### config.mk
export PLATFORM = ihp-sg13g2
export DESIGN_NAME = shift_out_serial_8bit
export DESIGN_NICKNAME = d
export VERILOG_FILES = /design/src/rtl/shift_out_serial_8bit_pkg.sv /design/src/rtl/shift_out_serial_8bit_bit_timer.sv /design/src/rtl/shift_out_serial_8bit.sv
export SDC_FILE = /design/constraint.sdc
export NUM_CORES = 1
export LEC_CHECK = 0
export BUFFER_PORTS_ARGS = -buffer_cell sg13g2_buf_4
export CAP_MARGIN = 30
export CORE_MARGIN = 20
export CORE_UTILIZATION = 40
export CTS_CLUSTER_DIAMETER = 30
export DETAILED_ROUTE_END_ITERATION = 16
export PLACE_DENSITY = 0.65
export SETUP_SLACK_MARGIN = 0.2
export SLEW_MARGIN = 15
export SYNTH_ARGS = -nofsm -noshare
export SYNTH_HDL_FRONTEND = slang
export SYNTH_HIERARCHICAL = 1
export SYNTH_SLANG_ARGS = --single-unit
### constraint.sdc
create_clock -name Clkbar -period 2.05 [get_ports Clkbar]
set_input_delay 0.1025 -clock Clkbar [delete_from_list [all_inputs] [get_ports Clkbar]]
set_output_delay 0.1025 -clock Clkbar [all_outputs]
set_load 0.02 [all_outputs]
### src/rtl/shift_out_serial_8bit_pkg.sv
// Shared definitions for the serial byte shifter: FSM state encodings and default bit timing.
`ifndef SHIFT_OUT_SERIAL_8BIT_PKG_SV
`define SHIFT_OUT_SERIAL_8BIT_PKG_SV
package shift_out_serial_8bit_pkg;

  typedef enum logic [1:0] {
    IDLE  = 2'b00,
    START = 2'b01,
    DATA  = 2'b10,
    STOP  = 2'b11
  } state_t;

  localparam int CLKS_PER_BIT_DEFAULT = 4;
  localparam int NUM_DATA_BITS        = 8;

endpackage
`endif

### src/rtl/shift_out_serial_8bit_bit_timer.sv
// Bit-period counter: counts 0..CLKS_PER_BIT-1 on the falling edge, tick marks the terminal count.
module bit_timer
  import shift_out_serial_8bit_pkg::*;
#(
  parameter int CLKS_PER_BIT = CLKS_PER_BIT_DEFAULT
) (
  input  logic Clkbar,
  input  logic Clrbar,
  input  logic restart,
  output logic tick
);

  localparam logic [7:0] LAST = 8'(CLKS_PER_BIT - 1);

  logic [7:0] cnt;

  always_ff @(negedge Clkbar or negedge Clrbar) begin
    if (!Clrbar) begin
      cnt <= '0;
    end else if (restart || (cnt == LAST)) begin
      cnt <= '0;
    end else begin
      cnt <= cnt + 8'd1;
    end
  end

  assign tick = (cnt == LAST);

endmodule

### src/rtl/shift_out_serial_8bit.sv
// Serial byte transmitter: start bit, 8 data bits LSB first, stop bit; line idles high.
module shift_out_serial_8bit
  import shift_out_serial_8bit_pkg::*;
#(
  parameter int CLKS_PER_BIT = CLKS_PER_BIT_DEFAULT
) (
  input  logic       Clkbar,
  input  logic       Clrbar,
  input  logic [7:0] in,
  input  logic       Ldbar,
  output logic       Sout,
  output logic       Busy,
  output logic       Done
);

  state_t     state, state_nxt;
  logic [7:0] shreg, shreg_nxt;
  logic [3:0] bit_idx, bit_idx_nxt;
  logic       sout_nxt, busy_nxt, done_nxt;
  logic       restart, tick;

  // Timer is held at zero while idle so the load edge starts a clean start-bit period.
  assign restart = (state == IDLE);

  bit_timer #(
    .CLKS_PER_BIT(CLKS_PER_BIT)
  ) u_bit_timer (
    .Clkbar (Clkbar),
    .Clrbar (Clrbar),
    .restart(restart),
    .tick   (tick)
  );

  always_comb begin
    state_nxt   = state;
    shreg_nxt   = shreg;
    bit_idx_nxt = bit_idx;
    sout_nxt    = Sout;
    busy_nxt    = Busy;
    done_nxt    = 1'b0;
    case (state)
      IDLE: begin
        sout_nxt = 1'b1;
        busy_nxt = 1'b0;
        if (!Ldbar) begin
          shreg_nxt = in;
          state_nxt = START;
          sout_nxt  = 1'b0;
          busy_nxt  = 1'b1;
        end
      end
      START: begin
        if (tick) begin
          state_nxt   = DATA;
          sout_nxt    = shreg[0];
          shreg_nxt   = {1'b0, shreg[7:1]};
          bit_idx_nxt = 4'd0;
        end
      end
      DATA: begin
        // bit_idx names the bit currently on the line; the last one hands over to the stop bit.
        if (tick) begin
          if (bit_idx == 4'(NUM_DATA_BITS - 1)) begin
            state_nxt   = STOP;
            sout_nxt    = 1'b1;
            bit_idx_nxt = 4'd0;
          end else begin
            sout_nxt    = shreg[0];
            shreg_nxt   = {1'b0, shreg[7:1]};
            bit_idx_nxt = bit_idx + 4'd1;
          end
        end
      end
      STOP: begin
        if (tick) begin
          state_nxt = IDLE;
          busy_nxt  = 1'b0;
          done_nxt  = 1'b1;
        end
      end
      default: state_nxt = IDLE;
    endcase
  end

  always_ff @(negedge Clkbar or negedge Clrbar) begin
    if (!Clrbar) begin
      state   <= IDLE;
      shreg   <= '0;
      bit_idx <= '0;
      Sout    <= 1'b1;
      Busy    <= 1'b0;
      Done    <= 1'b0;
    end else begin
      state   <= state_nxt;
      shreg   <= shreg_nxt;
      bit_idx <= bit_idx_nxt;
      Sout    <= sout_nxt;
      Busy    <= busy_nxt;
      Done    <= done_nxt;
    end
  end

endmodule
## After elaboration in Yosys (flattened, before gate mapping)

Index checks and enable logic that the tools add are counted.

| storage, ports and cells | value |
|---|---|
| flip-flop bits (word level) | 25 |
| bits of input ports | 11 |
| output and inout port bits | 3 |

| cells by class | value |
|---|---|
| equal/unequal tests | 11 |
| add/sub/neg operators | 2 |
| reduce and logical (&&, ||, !) cells | 10 |
| mux-type cells | 26 |

Operators with widths:

| cell | count |
|---|---|
| $mux 8 | 5 |
| $pmux 8 s3 | 1 |
| $mux 4 | 3 |
| $ne 2x2->1 const B | 6 |
| $mux 2 | 5 |
| $reduce_and 5->1 | 2 |
| $add 8x1->8 const B | 1 |
| $eq 8x2->1 const B | 1 |
| $mux 1 | 8 |
| $pmux 2 s4 | 1 |
| $pmux 4 s2 | 1 |
| $reduce_and 3->1 | 2 |
| $add 4x1->4 const B | 1 |
| $eq 2x2->1 const B | 2 |
| $eq 4x3->1 const B | 1 |
| $reduce_bool 2->1 | 2 |
| $pmux 1 s3 | 1 |
| $reduce_bool 3->1 | 1 |
| $eq 2x1->1 const B | 1 |
| $logic_not 2->1 | 1 |
| $pmux 1 s2 | 1 |
| $reduce_and 2->1 | 1 |
| $logic_or 1x1->1 | 1 |

## Depth between registers and ports, before layout

| depth | value |
|---|---|
| depth after elaboration | 4 |
| mapped depth | 7 |

## By module

The synthesis kept the hierarchy.

Modules (own cells, without submodules):

| module | instances | cells each | seq. area each (um^2) | area each (um^2) |
|---|---|---|---|---|
| shift_out_serial_8bit | 1 | 90 | 832.8 | 1649.2 |
| bit_timer | 1 | 38 | 391.9 | 716.7 |

==> flow_summary_export.csv <==
group,metric,value,unit
global_routing,grt_start_max_net_pins,9,
placement,placed_area,0.00256,mm^2
drt,firstDrtPassIters,4,
die,fp-row-count,19,
drt,metal3WireLength,1580,um
setup_path,cp_cell_sequence,"inv_1 > buf_4",
setup_path,crit_fanout,2,
sta,worst_pin_slew,0.386,ns
pwr,p_per_area,721,mW/mm^2
clock_network,cts_resized,0,
die,die_area,0.0137,mm^2
final_layout,layout-drive-gt1-share,14.0,%
sta,layout_setup_ws,0.418,ns
logic_synthesis,synth_cell_types,31,
final_layout,final_util,50.6,%
placement,gp_congestion,0.487,
die,start_util,43.2,%
clock_network,cts_buffer_depth,2,
logic_synthesis,netlist_area,0.00237,mm^2
setup_path,cp_data_required_time,1.95,ns
logic_synthesis,ys_seq_area_share,51.8,%
sta,hold_violations,0,
die,fp.dieH,117,um
final_layout,stdcell_area,0.00277,mm^2
setup_path,setup.worst_path.end_class,"primary output",
global_routing,use_metal2,10.6,%
sta,drv_slew,0,
logic_synthesis,syn-num-nets,139,
setup_path,worst-setup-path-type,"register to primary output",
setup_path,crit_path_end,"Sout",
final_layout,fillers,334,
global_routing,grtUsagemetal3,6.00,%
final_layout,layout_common_cells,"inv_1 (36), dfrbpq_1 (25), buf_4 (18)",
clock_network,htreeDepth,2,
sta,worst_slew_margin_rel,84.6,%
final_layout,area_growth,17.3,%
drt,avgViaCountPerCell,5.83,
global_routing,use_metal4,0,%
setup_path,r2r_end,"shreg[7]",
clock_network,clockRootBuffer,"buf_4",
die,taps,0,
setup_path,reg2reg_from,"u_bit_timer/cnt[4]",
logic_synthesis,avgSynthCellArea,18.5,um^2
setup_path,ff2ff_path_depth,7,
drt,vias,1037,
sta,rsz0062_at_grt,"false",
global_routing,grt_overflow,0,
die,core,0.00548,mm^2
drt,dr.first_iter.drc_count,64,
sta,drv_fanout,0,
sta,finalSetupViolCount,0,
drt,wire_per_inst,22.1,um
job,maxCapViolations,0,
clock_network,postCtsSetupBuffers,0,
global_routing,grt_busiest_layer,"Metal2",
logic_synthesis,synth_warnings,4,
setup_path,worst-r2r-setup-slack,0.63,ns
clock_network,cts_tree,"built",
sta,holdWs,0.263,ns
global_routing,grt_pass1_vias,1041,
drt,wl_metal2,2260,um
global_routing,grt_pass1_wl,6310,um
global_routing,antenna_found_initial,0,
clock_network,clock_latency,0.20,ns
setup_path,timing.critical_path.max_delay_family,"flip-flops",
placement,io_buffers,13,
placement,place_hpwl,2890,um
setup_path,slowest_stage,"dfrbpq_1",
pwr,p_leak,180,nW
logic_synthesis,syn_inst,128,
die,fp.dieW,117,um
setup_path,path_depth,2,
clock_network,clkSinkCount,25,
clock_network,cts_buffers,5,
outcome,status,"finished clean",
setup_path,path_buf_inv,2,
sta,clock_skew,0.0118,ns
drt,wl,3940,um
sta,setup_tns,0,ns
setup_path,worstPathArrival,1.53,ns
drt,drc_errors,0,
logic_synthesis,ys_ff_latch,25,
setup_path,critPathMaxStageDelay,0.18,ns
final_layout,antenna_cells,0,
logic_synthesis,ys.flop_type,"dfrbpq_1",
setup_path,critPathLaunchType,"register",
pwr,max-vdd-ir-drop,7.04,mV
min_path,hold_class,"register to register",
placement,post-place-ws,0.249,ns
final_layout,mostFrequentLayoutCell,"inv_1",
drt,ant_nets,0,
die,pin_count,14,
final_layout,layout.nets,188,
setup_path,crit_start,"Sout",
global_routing,track_usage,4.00,%
clock_network,cts.clk_slew.worst_paths,0.03,ns
clock_network,holdBufCountCts,0,
drt,wl_metal4,99,um
cell type report:
type / count / area (um^2) / share of cell area (%)
multi-input combinational: 87 / 1000 / 36.1
inverter: 9 / 50.8 / 1.83
clock inverter: 28 / 152 / 5.49
sequential: 25 / 1220 / 44.1
clock buffer: 5 / 72.6 / 2.62
timing repair buffer: 24 / 272 / 9.81
synthesized netlist by cell type (3+ instances only):
cell type	number	area, um^2
mux2_1	16	290
dfrbpq_1	25	1220
xnor2_1	4	58.1
nor2b_1	3	27.2
nor2_1	8	58.1
nor3_1	3	27.2
nand2_1	8	58.1
a22oi_1	3	32.5
nand3_1	3	27.2
o21ai_1	12	109
a21oi_1	6	54.4
inv_1	10	54.4
routing by layer:
metal / share of wire (%) / up-vias
Metal5: 0 / -
Metal4: 2.5 / 0
Metal1: - / 557
Metal2: 57 / 454
Metal3: 40 / 26
tightest hold or removal path, delay by kind of cell (launching register included):
family	cells	cell delay, ns
flops	1	0.17
buf+inv	1	0.03
compound gates	1	0.03
report_power, final:
| group | internal (W) | total, W | switching, W |
|---|---|---|---|
| Sequential | 0.000926 | 0.00102 | 0.0000986 |
| Clock | 0.000133 | 0.000311 | 0.000178 |
| Combinational | 0.000359 | 0.000664 | 0.000306 |
| Total | 0.00142 | 0.00200 | 0.000582 |
cells by family after synthesis:
kind of cell / Yosys count / synth area share [%]
AOI/OAI and AO/OA: 24 / 10.0
xor gates and xnor gates: 6 / 3.68
buffers and inverters: 16 / 5.91
DFF: 25 / 51.8
muxes: 16 / 12.3
and+or+nand+nor: 41 / 16.3
metrics by stage:
step / std cells / power, W
3_3_place_gp: 146 / 0.00173
3_5_place_dp: 147 / 0.00175
5_1_grt: 178 / 0.00211
4_1_cts: 178 / 0.00201
6_report: 178 / 0.00200
2_1_floorplan: 128 / 0.00163
sequential cells by signal (all words and copies together), names as in the netlist:
name and flops:
shreg 8, u_bit_timer/cnt 8, bit_idx 4, state 2, Busy 1, Done 1, Sout 1
worst min path at each step:
stage / startpoint / cells past startpoint / slack (ns) / to
floorplan: bit_idx[3] / 2 / 0.24 / bit_idx[3]
global placement: bit_idx[3] / 2 / 0.26 / bit_idx[3]
detailed placement: bit_idx[3] / 2 / 0.26 / bit_idx[3]
CTS: bit_idx[3] / 2 / 0.27 / bit_idx[3]
global route: bit_idx[3] / 2 / 0.28 / bit_idx[3]
finish: bit_idx[3] / 2 / 0.26 / bit_idx[3]
Note: power is estimated with default switching activity, not from simulation.
